### src/rtl/gen_wbq_if.sv
// Writeback-queue bus: ALU and load-unit requests, register-file write port, forwarding lookups.
interface gen_wbq_if;
    logic        alu_v;
    logic [4:0]  alu_rd_n;
    logic [31:0] alu_wd;
    logic        alu_rdy;
    logic        mem_v;
    logic [4:0]  mem_rd_n;
    logic [31:0] mem_wd;
    logic        mem_rdy;
    logic        rd;
    logic [4:0]  rd_n;
    logic [31:0] wd;
    logic [4:0]  rs1_n;
    logic [4:0]  rs2_n;
    logic        fwd1_v;
    logic [31:0] fwd1_d;
    logic        fwd2_v;
    logic [31:0] fwd2_d;
    logic [2:0]  cnt;

    modport master (
        output alu_v, alu_rd_n, alu_wd, mem_v, mem_rd_n, mem_wd, rs1_n, rs2_n,
        input  alu_rdy, mem_rdy, rd, rd_n, wd, fwd1_v, fwd1_d, fwd2_v, fwd2_d, cnt
    );

    modport slave (
        input  alu_v, alu_rd_n, alu_wd, mem_v, mem_rd_n, mem_wd, rs1_n, rs2_n,
        output alu_rdy, mem_rdy, rd, rd_n, wd, fwd1_v, fwd1_d, fwd2_v, fwd2_d, cnt
    );
endinterface

### src/rtl/gen_wbq.sv
// 4-entry register writeback queue, mem priority over alu, head drains every cycle.
// Forwarding from stored entries is enabled by defining GEN_WBQ_FWD_EN.
module gen_wbq (
    input logic      m_clock,
    input logic      p_reset,
    gen_wbq_if.slave bus
);
    logic [4:0]  ent_n_q [4];
    logic [31:0] ent_d_q [4];
    logic [1:0]  wr_ptr_q, wr_ptr_d;
    logic [1:0]  rd_ptr_q, rd_ptr_d;
    logic [2:0]  cnt_q, cnt_d;

    logic        full;
    logic        mem_rdy, alu_rdy;
    logic        push_mem, push_alu, push, pop;
    logic [4:0]  wr_n;
    logic [31:0] wr_d;
    logic        rd_v;

    always_comb begin
        full     = (cnt_q == 3'd4);
        mem_rdy  = ~p_reset & bus.mem_v & ~full;
        alu_rdy  = ~p_reset & bus.alu_v & ~bus.mem_v & ~full;
        // Writes to x0 are acknowledged but never stored.
        push_mem = mem_rdy & (bus.mem_rd_n != 5'd0);
        push_alu = alu_rdy & (bus.alu_rd_n != 5'd0);
        push     = push_mem | push_alu;
        wr_n     = push_mem ? bus.mem_rd_n : bus.alu_rd_n;
        wr_d     = push_mem ? bus.mem_wd : bus.alu_wd;
        pop      = (cnt_q != 3'd0);
        rd_v     = ~p_reset & pop;

        wr_ptr_d = push ? wr_ptr_q + 2'd1 : wr_ptr_q;
        rd_ptr_d = pop ? rd_ptr_q + 2'd1 : rd_ptr_q;
        cnt_d    = cnt_q;
        if (push && !pop) begin
            cnt_d = cnt_q + 3'd1;
        end else if (!push && pop) begin
            cnt_d = cnt_q - 3'd1;
        end
    end

    always_ff @(posedge m_clock) begin
        if (p_reset) begin
            wr_ptr_q <= 2'd0;
            rd_ptr_q <= 2'd0;
            cnt_q    <= 3'd0;
        end else begin
            wr_ptr_q <= wr_ptr_d;
            rd_ptr_q <= rd_ptr_d;
            cnt_q    <= cnt_d;
        end
    end

    // Storage is not reset; occupancy is tracked solely by cnt_q.
    always_ff @(posedge m_clock) begin
        if (!p_reset && push) begin
            ent_n_q[wr_ptr_q] <= wr_n;
            ent_d_q[wr_ptr_q] <= wr_d;
        end
    end

    assign bus.mem_rdy = mem_rdy;
    assign bus.alu_rdy = alu_rdy;
    assign bus.rd      = rd_v;
    assign bus.rd_n    = rd_v ? ent_n_q[rd_ptr_q] : 5'd0;
    assign bus.wd      = rd_v ? ent_d_q[rd_ptr_q] : 32'd0;
    assign bus.cnt     = cnt_q;

`ifdef GEN_WBQ_FWD_EN
    logic        fwd1_v, fwd2_v;
    logic [31:0] fwd1_d, fwd2_d;

    // Walk oldest to youngest so the youngest match wins.
    always_comb begin
        logic [1:0] idx;
        fwd1_v = 1'b0;
        fwd1_d = 32'd0;
        fwd2_v = 1'b0;
        fwd2_d = 32'd0;
        idx    = 2'd0;
        for (int i = 0; i < 4; i++) begin
            idx = rd_ptr_q + 2'(i);
            if ((3'(i) < cnt_q) && (bus.rs1_n != 5'd0) && (ent_n_q[idx] == bus.rs1_n)) begin
                fwd1_v = 1'b1;
                fwd1_d = ent_d_q[idx];
            end
            if ((3'(i) < cnt_q) && (bus.rs2_n != 5'd0) && (ent_n_q[idx] == bus.rs2_n)) begin
                fwd2_v = 1'b1;
                fwd2_d = ent_d_q[idx];
            end
        end
    end

    assign bus.fwd1_v = fwd1_v;
    assign bus.fwd1_d = fwd1_d;
    assign bus.fwd2_v = fwd2_v;
    assign bus.fwd2_d = fwd2_d;
`else
    assign bus.fwd1_v = 1'b0;
    assign bus.fwd1_d = 32'd0;
    assign bus.fwd2_v = 1'b0;
    assign bus.fwd2_d = 32'd0;
`endif
endmodule

### src/flat_wrapper.sv
// flat-port wrapper written by rule: the top's interface ports become plain ports
module gen_wbq_flat 
  (m_clock, p_reset, bus_alu_v, bus_alu_rd_n, bus_alu_wd, bus_mem_v, bus_mem_rd_n, bus_mem_wd, bus_rs1_n, bus_rs2_n, bus_alu_rdy, bus_mem_rdy, bus_rd, bus_rd_n, bus_wd, bus_fwd1_v, bus_fwd1_d, bus_fwd2_v, bus_fwd2_d, bus_cnt);
  gen_wbq_if bus_i ();
  input logic m_clock;
  input logic p_reset;
  input wire logic [$bits(bus_i.alu_v)-1:0] bus_alu_v;
  input wire logic [$bits(bus_i.alu_rd_n)-1:0] bus_alu_rd_n;
  input wire logic [$bits(bus_i.alu_wd)-1:0] bus_alu_wd;
  input wire logic [$bits(bus_i.mem_v)-1:0] bus_mem_v;
  input wire logic [$bits(bus_i.mem_rd_n)-1:0] bus_mem_rd_n;
  input wire logic [$bits(bus_i.mem_wd)-1:0] bus_mem_wd;
  input wire logic [$bits(bus_i.rs1_n)-1:0] bus_rs1_n;
  input wire logic [$bits(bus_i.rs2_n)-1:0] bus_rs2_n;
  output wire logic [$bits(bus_i.alu_rdy)-1:0] bus_alu_rdy;
  output wire logic [$bits(bus_i.mem_rdy)-1:0] bus_mem_rdy;
  output wire logic [$bits(bus_i.rd)-1:0] bus_rd;
  output wire logic [$bits(bus_i.rd_n)-1:0] bus_rd_n;
  output wire logic [$bits(bus_i.wd)-1:0] bus_wd;
  output wire logic [$bits(bus_i.fwd1_v)-1:0] bus_fwd1_v;
  output wire logic [$bits(bus_i.fwd1_d)-1:0] bus_fwd1_d;
  output wire logic [$bits(bus_i.fwd2_v)-1:0] bus_fwd2_v;
  output wire logic [$bits(bus_i.fwd2_d)-1:0] bus_fwd2_d;
  output wire logic [$bits(bus_i.cnt)-1:0] bus_cnt;
  assign bus_i.alu_v = bus_alu_v;
  assign bus_i.alu_rd_n = bus_alu_rd_n;
  assign bus_i.alu_wd = bus_alu_wd;
  assign bus_i.mem_v = bus_mem_v;
  assign bus_i.mem_rd_n = bus_mem_rd_n;
  assign bus_i.mem_wd = bus_mem_wd;
  assign bus_i.rs1_n = bus_rs1_n;
  assign bus_i.rs2_n = bus_rs2_n;
  assign bus_alu_rdy = bus_i.alu_rdy;
  assign bus_mem_rdy = bus_i.mem_rdy;
  assign bus_rd = bus_i.rd;
  assign bus_rd_n = bus_i.rd_n;
  assign bus_wd = bus_i.wd;
  assign bus_fwd1_v = bus_i.fwd1_v;
  assign bus_fwd1_d = bus_i.fwd1_d;
  assign bus_fwd2_v = bus_i.fwd2_v;
  assign bus_fwd2_d = bus_i.fwd2_d;
  assign bus_cnt = bus_i.cnt;
  gen_wbq u_core (.m_clock(m_clock), .p_reset(p_reset), .bus(bus_i));
endmodule
### config.mk
export PLATFORM = ihp-sg13g2
export DESIGN_NAME = gen_wbq_flat
export DESIGN_NICKNAME = d
export VERILOG_FILES = /design/src/rtl/gen_wbq_if.sv /design/src/rtl/gen_wbq.sv /design/src/flat_wrapper.sv
export SDC_FILE = /design/constraint.sdc
export NUM_CORES = 1
export LEC_CHECK = 0
export BUFFER_PORTS_ARGS = -buffer_cell sg13g2_buf_2
export CORE_MARGIN = 24
export CORE_UTILIZATION = 55
export CTS_CLUSTER_DIAMETER = 200
export DETAILED_ROUTE_END_ITERATION = 8
export PLACE_DENSITY = 0.8
export SLEW_MARGIN = 10
export SYNTH_ARGS = -nofsm -noshare
export SYNTH_HDL_FRONTEND = slang
export SYNTH_SLANG_ARGS = --single-unit
export TNS_END_PERCENT = 50
### constraint.sdc
create_clock -name m_clock -period 1.6 [get_ports m_clock]
set_input_delay 0 -clock m_clock [delete_from_list [all_inputs] [get_ports m_clock]]
set_output_delay 0 -clock m_clock [all_outputs]
set_load 0.005 [all_outputs]
Word level (Yosys, flattened, before mapping)
Memory sizes are Yosys's and may differ from the RTL's. A register that Yosys moved wholly into a read port is not among the register bits.
Index checks and enable logic that the tools add are counted.
- multiplexer cells: 12
- equality and inequality tests: 1
- bitwise gates (word level): 12
- reduce and logical (&&, ||, !) cells: 10
- $add $sub $neg: 4
- operators by type and width (cell ; count):
    32-bit two-way mux ; 2
    5-bit two-way mux ; 2
    5-bit nonzero test ; 2
    1-bit AND ; 8
    2-bit two-way mux ; 4
    3-bit two-way mux ; 2
    2-bit by 1-bit adder with 2-bit output, second input constant ; 2
    3-bit by 1-bit adder with 3-bit output, second input constant ; 1
    3-bit == test, second input constant ; 1
    1-bit logical AND ; 3
    1-bit logical NOT ; 3
    1-bit NOT ; 3
    3-bit nonzero test ; 1
    3-bit by 1-bit subtractor with 3-bit output, second input constant ; 1
    1-bit two-way mux ; 2
    2-bit nonzero test ; 1
    1-bit bitwise OR ; 1
- bits in registers: 7
- RAM bits: 148
- input bits: 88
- memories kept: 2
- memory list (memory ; words ; bits a word ; read ports ; clocked after memory_dff ; wr ports ; RTL line ; source):
    u_core.ent_d_q ; 4 ; 32 ; 1 ; 1 ; 1 ; gen_wbq.sv:9 ; logic [31:0] ent_d_q [4];
    u_core.ent_n_q ; 4 ; 5 ; 1 ; 1 ; 1 ; gen_wbq.sv:8 ; logic [4:0] ent_n_q [4];

Longest topological paths before layout
Gate-level depths: netlist of run 1.
- depth in word-level cells: 10
- depth in mapped cells: 8
- depth with buffers taken out: 5

Worst setup path after synthesis of run 1
Ideal clock, no wire load.
- kind: register -> register
- start: reg u_core.cnt_q[0] (netlist: u_core.bus.cnt[0])
- end: mem u_core.ent_d_q[2][1]
- arrival: 1.059 ns
- cell stages (with the launch flop): 8
- path buffers: 2
- library setup time: 0.123 ns
- required time: 1.477 ns
- slack: 0.418 ns
- cell sequence: dfrbpq_1 > nor2_2 > a21oi_2 > nor2b_1 > buf_8 > buf_8 > mux2_2 > mux2_2
- cells in the longest elaborated chain, start to end: 8
- RTL lines (element ; RTL line ; source):
    start, declared ; gen_wbq.sv:12 ; logic [2:0] cnt_q, cnt_d;
    start signal, assigned ; gen_wbq.sv:52 ; cnt_q <= cnt_d;
    3-bit == test (*) ; gen_wbq.sv:22 ; full = (cnt_q == 3'd4);
    1-bit NOT (*) ; gen_wbq.sv:23 ; mem_rdy = ~p_reset & bus.mem_v & ~full;
    1-bit AND (*) ; gen_wbq.sv:23 ;
    net bus_mem_rdy ; flat_wrapper.sv:16 ; output wire logic [$bits(bus_i.mem_rdy)-1:0] bus_mem_rdy;
    1-bit AND (*) ; gen_wbq.sv:26 ; push_mem = mem_rdy & (bus.mem_rd_n != 5'd0);
    1-bit bitwise OR ; gen_wbq.sv:28 ; push = push_mem | push_alu;
    1-bit logical AND ; gen_wbq.sv:58 ; if (!p_reset && push) begin
    1-bit two-way mux ; gen_wbq.sv:58 ;
    1-bit two-way mux (implied by the code) ; gen_wbq.sv:60 ; ent_d_q[wr_ptr_q] <= wr_d;
    end, declared ; gen_wbq.sv:9 ;
The timed path passes the listed nets; every way through them passes the cells marked *.

==> results of run 1 <==
==> how the worst max path moves through the flow <==
stage | start | endpoint | slack [ns] | depth (start not counted)
2_1_floorplan | u_core.bus.cnt[0]$_SDFFE_PP0P_ | u_core.ent_d_q[2][1]$_DFFE_PP_ | 0.42 | 7
3_3_place_gp | u_core.bus.cnt[0]$_SDFFE_PP0P_ | u_core.ent_d_q[3][17]$_DFFE_PP_ | 0.17 | 7
3_5_place_dp | u_core.bus.cnt[0]$_SDFFE_PP0P_ | u_core.ent_d_q[1][21]$_DFFE_PP_ | 0.08 | 7
4_1_cts | flip-flop | bus_wd[26] | 0.004 | 4
5_1_grt | flip-flop | bus_wd[25] | 0.001 | 4
6_report | flip-flop | bus_wd[30] | 0.13 | 4
==> cells in the mapped netlist, types with 2 or more instances <==
cell      instances
a21oi_1           4
a21oi_2           5
and2_1           37
and3_1            2
buf_1            73
buf_16           11
buf_2             5
buf_8            12
dfrbpq_1        157
inv_1             5
mux2_1           79
mux2_2          104
mux4_1           37
nand2_1           5
nand2b_1          5
nor2_1            3
nor2_2            2
nor2b_1           3
nor3_1            6
o21ai_1           4
==> area by class of cell <==
type	instances	area, um2
Sequential cell	157	7690
Fill cell	960	6560
Multi-Input combinational cell	306	5780
Timing Repair Buffer	256	2860
Tie cell	223	1620
Clock buffer	49	1500
Inverter	5	27.2
Clock inverter	3	16.3
==> cells in the final DEF (no fill, tap or decap), types with 2 or more instances in the layout <==
cell,synthesis,layout
nor2_2,2,2
nor3_1,6,5
mux2_2,104,104
and3_1,2,2
inv_1,5,8
tiehi,1,157
nand2b_1,5,5
and2_1,37,37
dlygate4sd3_1,0,73
buf_1,73,33
mux2_1,79,79
buf_16,11,16
mux4_1,37,37
dfrbpq_1,157,157
nor2_1,3,3
a21oi_1,4,4
a21oi_2,5,5
nand2_1,5,5
buf_2,5,140
buf_4,1,8
nor2b_1,3,3
buf_8,12,35
o21ai_1,4,4
tielo,1,66
==> logic make-up after synthesis <==
| group | Yosys count |
|---|---|
| AOI/OAI and AO/OA | 15 |
| xor gates and xnor gates | 1 |
| buffers and inverters | 107 |
| DFF | 157 |
| muxes | 220 |
| other | 2 |
| and+or+nand+nor | 70 |
==> tightest hold or removal path, cell delays in order <==
cell	delay (ns)
buf_2	0.06
nor2_2	0.04
and4_1	0.10
nor3_1	0.10
nor3_1	0.05
==> per-stage QoR <==
| stage | std cells | util |
|---|---|---|
| after global placement | 874 | 0.643 |
| final | 999 | 0.748 |
| after global routing | 999 | 0.748 |
| after detailed placement | 874 | 0.643 |
| after floorplan | 793 | - |
| after CTS | 999 | 0.747 |
==> power breakdown <==
| part | total, mW | switching [mW] | internal [mW] |
|---|---|---|---|
| clock network | 4.28 | 1.31 | 2.97 |
| registers | 7.58 | 0.481 | 7.10 |
| logic | 1.88 | 0.559 | 1.32 |
==> state kept, by name (all words and copies together) (netlist names), named ones only <==
signal	flops
u_core.bus.cnt	3
u_core.wr_ptr_q	2
u_core.ent_n_q	20
u_core.ent_d_q	128
u_core.rd_ptr_q	2
==> per-layer routing <==
layer,routed length (um),share of wire
Metal4,529,0.017
Metal3,13100,0.43
Metal5,0,0
Metal2,16700,0.55
==> what timing repair did <==
action | CTS | global route
endpoints found under the hold margin | 141 | 0
resized for setup | 0 | 6
endpoints found under the setup margin | 0 | 32
hold buffers | 73 | 0
==> flow_summary.json, run 1 <==
{
  "metal3_usage": 0.139,
  "setup_tns_ns": 0,
  "cts-root-buf": "buf_8",
  "diodes": 0,
  "wirelength_mm": 30.4,
  "die_area_mm2": 0.0451,
  "fin_nets": 1086,
  "worstPathMaxFanout": 7,
  "finalClockSkew_ns": 0.00799,
  "drive_gt1_frac": 0.314,
  "synth-compound-area-share": 0.0116,
  "ys_ff_latch": 157,
  "ys_top_cells_by_area": "dfrbpq_1 (52%), mux2_2 (14%), mux2_1 (9.6%)",
  "min_path_cells": 5,
  "drt_iter0_markers": 211,
  "synth_top_area_cell": "dfrbpq_1",
  "r2r_cells": 7,
  "yosysWarnings": 1,
  "required_ns": 1.60,
  "dieHeight_um": 212,
  "core.rowCount": 42,
  "synthMuxAreaShare": 0.331,
  "min-delay-path-class": "in2reg",
  "maxCapViolCount": 0,
  "status": "complete, but fails checks",
  "timing.final.crit_share": 0.921,
  "areaGrowthSynthToFinish_pct": 31.1,
  "cts_buffers": 49,
  "synth_comb_area_leader": "multiplexers",
  "path_clk_slew_ns": 0.03,
  "leakage_nw": 600,
  "critPathMaxStageDelay_ns": 0.34,
  "pin_count": 197,
  "synth.avg_cell_area_um2": 26.0,
  "avgViaCountPerCell": 5.36,
  "slew_headroom": 0.866,
  "cp_top_family": "buffers and inverters",
  "grt_overflow_total": 0,
  "vdd_drop_max_mv": 9.07,
  "die_w_um": 212,
  "postPlaceCellArea_mm2": 0.0168,
  "finalWorstSetupSlack_ns": 0.127,
  "cp-end-kind": "output pin",
  "setup-violations-final": 0,
  "synth_cell_types": 33,
  "drv_fanout": 1,
  "grt_util_metal2": 0.225,
  "dp_slack_ns": 0.0822,
  "rsz0062_at_grt": "false",
  "ant_nets": 0,
  "crit_chain": "buf_1 -> mux4_1 -> and2_1 -> buf_2",
  "insertion_delay_ns": 0.37,
  "grt_pass1_wl_mm": 45.3,
  "p_per_area_mw_per_mm2": 705,
  "synthFlopType": "dfrbpq_1",
  "tightest_slew_ns": 0.336,
  "whs_endpoint": "u_core.wr_ptr_q[0]$_SDFFE_PP0P_",
  "synthXorXnorAreaFrac": 0.000976,
  "io_buffers": 120,
  "holdCritStartpoint": "bus_mem_v",
  "antenna_found_initial": 0,
  "yosysSeqAreaShare": 0.517,
  "groute.usage.overall": 0.0888,
  "cts_tree": "done",
  "crit_slowest_cell": "buf_1",
  "top_usage_layer": "Metal2",
  "grt_use_metal4": 0.00136,
  "first_pass_iters": 4,
  "violations": "fanout limit",
  "synth_top_area_frac": 0.517,
  "wl_per_cell_um": 30.4,
  "postCtsSetupRepairBufs": 0,
  "num_tap_cells": 0,
  "grt_pass1_vias": 6073,
  "slew_viol_final": 0,
  "vias": 5353,
  "yosys.area_share.simple": 0.0445,
  "startpoint_type": "flip-flop",
  "drc": 0,
  "worstReg2RegStart": "u_core.bus.cnt[1]$_SDFFE_PP0P_",
  "final-hold-violation-count": 0,
  "clock_sinks": 157,
  "h-tree-depth": 5,
  "clock_path_buffers": 3,
  "fmax_mhz": 679,
  "hold-worst-slack_ns": 0.0279,
  "cp.arrival_ns": 1.47,
  "dp_hpwl_mm": 22.2,
  "grt_max_degree": 17,
  "gp_congestion": 0.585,
  "r2r-end": "u_core.ent_d_q[3][11]$_DFFE_PP_",
  "synthCells": 572,
  "core_mm2": 0.0261,
  "worst-path-buf-inv": 2,
  "regToRegSetupSlack_ns": 0.13,
  "power_mw": 13.7,
  "critPathKind": "reg2out",
  "initial_core_util": 0.571,
  "fin_area_mm2": 0.0195,
  "final.min_clock_period_ns": 1.47,
  "syn_area_mm2": 0.0149
}
Note: power is estimated with default switching activity, not from simulation.
==> inputs of run 2 (changes only) <==
- CTS_BUF_LIST: default -> sg13g2_buf_16
- CTS_CLUSTER_DIAMETER: 200 -> 40
==> flow_summary.json, run 2 (synthesized netlist as in run 1, its figures left out) <==
{
  "dp_hpwl_mm": 22.2,
  "clock_sinks": 157,
  "initial_core_util": 0.571,
  "min-delay-path-class": "in2reg",
  "maxCapViolCount": 0,
  "groute.usage.overall": 0.0857,
  "startpoint_type": "flip-flop",
  "areaGrowthSynthToFinish_pct": 28.1,
  "drt_iter0_markers": 161,
  "gp_congestion": 0.585,
  "final_cells": 928,
  "holdCritStartpoint": "bus_mem_wd[10]",
  "clock_path_buffers": 3,
  "worstPathMaxFanout": 7,
  "dp_slack_ns": 0.0822,
  "critPathKind": "reg2out",
  "finalClockSkew_ns": 0.00932,
  "h-tree-depth": 5,
  "grt_pass1_vias": 5760,
  "required_ns": 1.60,
  "critPathMaxStageDelay_ns": 0.39,
  "final-hold-violation-count": 0,
  "first_pass_iters": 4,
  "fmax_mhz": 668,
  "antenna_found_initial": 0,
  "timing.final.crit_share": 0.936,
  "diodes": 0,
  "grt_overflow_total": 0,
  "vdd_drop_max_mv": 4.33,
  "die_w_um": 212,
  "wirelength_mm": 29.4,
  "core_mm2": 0.0261,
  "num_tap_cells": 0,
  "largest_reg_flops": 128,
  "status": "complete, but fails checks",
  "wl_per_cell_um": 31.6,
  "hold-worst-slack_ns": 0.0288,
  "worstReg2RegStart": "u_core.bus.cnt[1]$_SDFFE_PP0P_",
  "cts_tree": "done",
  "cts_buffers": 49,
  "grt_pass1_wl_mm": 43.5,
  "nFillCells": 992,
  "core.rowCount": 42,
  "io_buffers": 120,
  "crit_chain": "buf_1 -> mux4_1 -> and2_1 -> buf_2",
  "grt_max_degree": 17,
  "final.min_clock_period_ns": 1.50,
  "violations": "fanout limit",
  "p_per_area_mw_per_mm2": 806,
  "rsz0062_at_grt": "true",
  "top_register": "u_core.ent_d_q",
  "tightest_slew_ns": 0.409,
  "leakage_nw": 623,
  "die_area_mm2": 0.0451,
  "fin_nets": 1015,
  "setup-violations-final": 0,
  "drv_fanout": 1,
  "place_inst": 874,
  "pin_count": 197,
  "cts-root-buf": "buf_16",
  "final_cell_mix": "dfrbpq_1 (157), tiehi (157), buf_2 (136)",
  "cp.arrival_ns": 1.50,
  "avgViaCountPerCell": 5.42,
  "drive_gt1_frac": 0.334,
  "drc": 0,
  "vias": 5034,
  "insertion_delay_ns": 0.29,
  "postCtsSetupRepairBufs": 0,
  "ant_nets": 0,
  "slew_headroom": 0.837,
  "slew_viol_final": 0,
  "crit_slowest_cell": "buf_1",
  "finalWorstSetupSlack_ns": 0.102,
  "path_clk_slew_ns": 0.02,
  "cp-end-kind": "output pin",
  "dieHeight_um": 212
}
run 2: cell types whose count changed in the layout (fill, tap and decap cells not counted), sizes merged:
cell | previous run | this run
dlygate4sd3 | 73 | 2
run 2: cell type report:
| class | count | area (um2) | share of cell area |
|---|---|---|---|
| clock inverters | 3 | 16.3 | 0.000857 |
| flip-flops and latches | 157 | 7690 | 0.404 |
| tie cells | 223 | 1620 | 0.0850 |
| clock buffers | 49 | 2220 | 0.117 |
| inverters | 5 | 27.2 | 0.00143 |
| repair buffers | 185 | 1710 | 0.0895 |
| multi-input cells | 306 | 5770 | 0.303 |
run 2: final timing paths:
path                                                        end  slack (ns)  cells past startpoint
worst max register to register  u_core.ent_d_q[1][21]$_DFFE_PP_        0.11                      7
worst min-delay path            u_core.ent_d_q[0][10]$_DFFE_PP_        0.03                      3
worst min register to register  u_core.ent_d_q[0][28]$_DFFE_PP_        0.31                      1
worst max-delay path                                 bus_wd[22]        0.10                      4
run 2: where the power goes:
part	internal, mW	switching [mW]
clock	4.43	1.55
sequential	7.10	0.489
combinational	1.23	0.544
total	12.8	2.58
run 2: through the flow:
stage | setup TNS (ns) | cell area [um2] | total power, mW | util
2_1_floorplan | 0 | 16500 | 8.92 | -
3_3_place_gp | 0 | 16800 | 9.19 | 0.643
3_5_place_dp | 0 | 16800 | 9.33 | 0.643
4_1_cts | 0 | 19000 | 15.4 | 0.729
5_1_grt | -0.00997 | 19000 | 15.8 | 0.731
6_report | 0 | 19000 | 15.3 | 0.731
run 2: metal layers:
layer / routed length (um) / vias up / global-route usage
Metal2: 16100 / 2334 / 0.214
Metal4: 244 / 0 / 0
Metal1: - / 2647 / -
Metal3: 13000 / 53 / 0.137
Metal5: 0 / - / 0
run 2: timing repair:
item                                    4_1_cts  5_1_grt
endpoints found under the setup margin        0       37
hold endpoints to repair                      0        1
hold buffers                                  0        2
resized for setup                             0        3
run 2: critical path, delay by kind of cell (launching register included):
kind          cells  cell delay, ns
buf+inv           2            0.46
mux               1            0.35
simple gates      1            0.09
flops             1            0.30
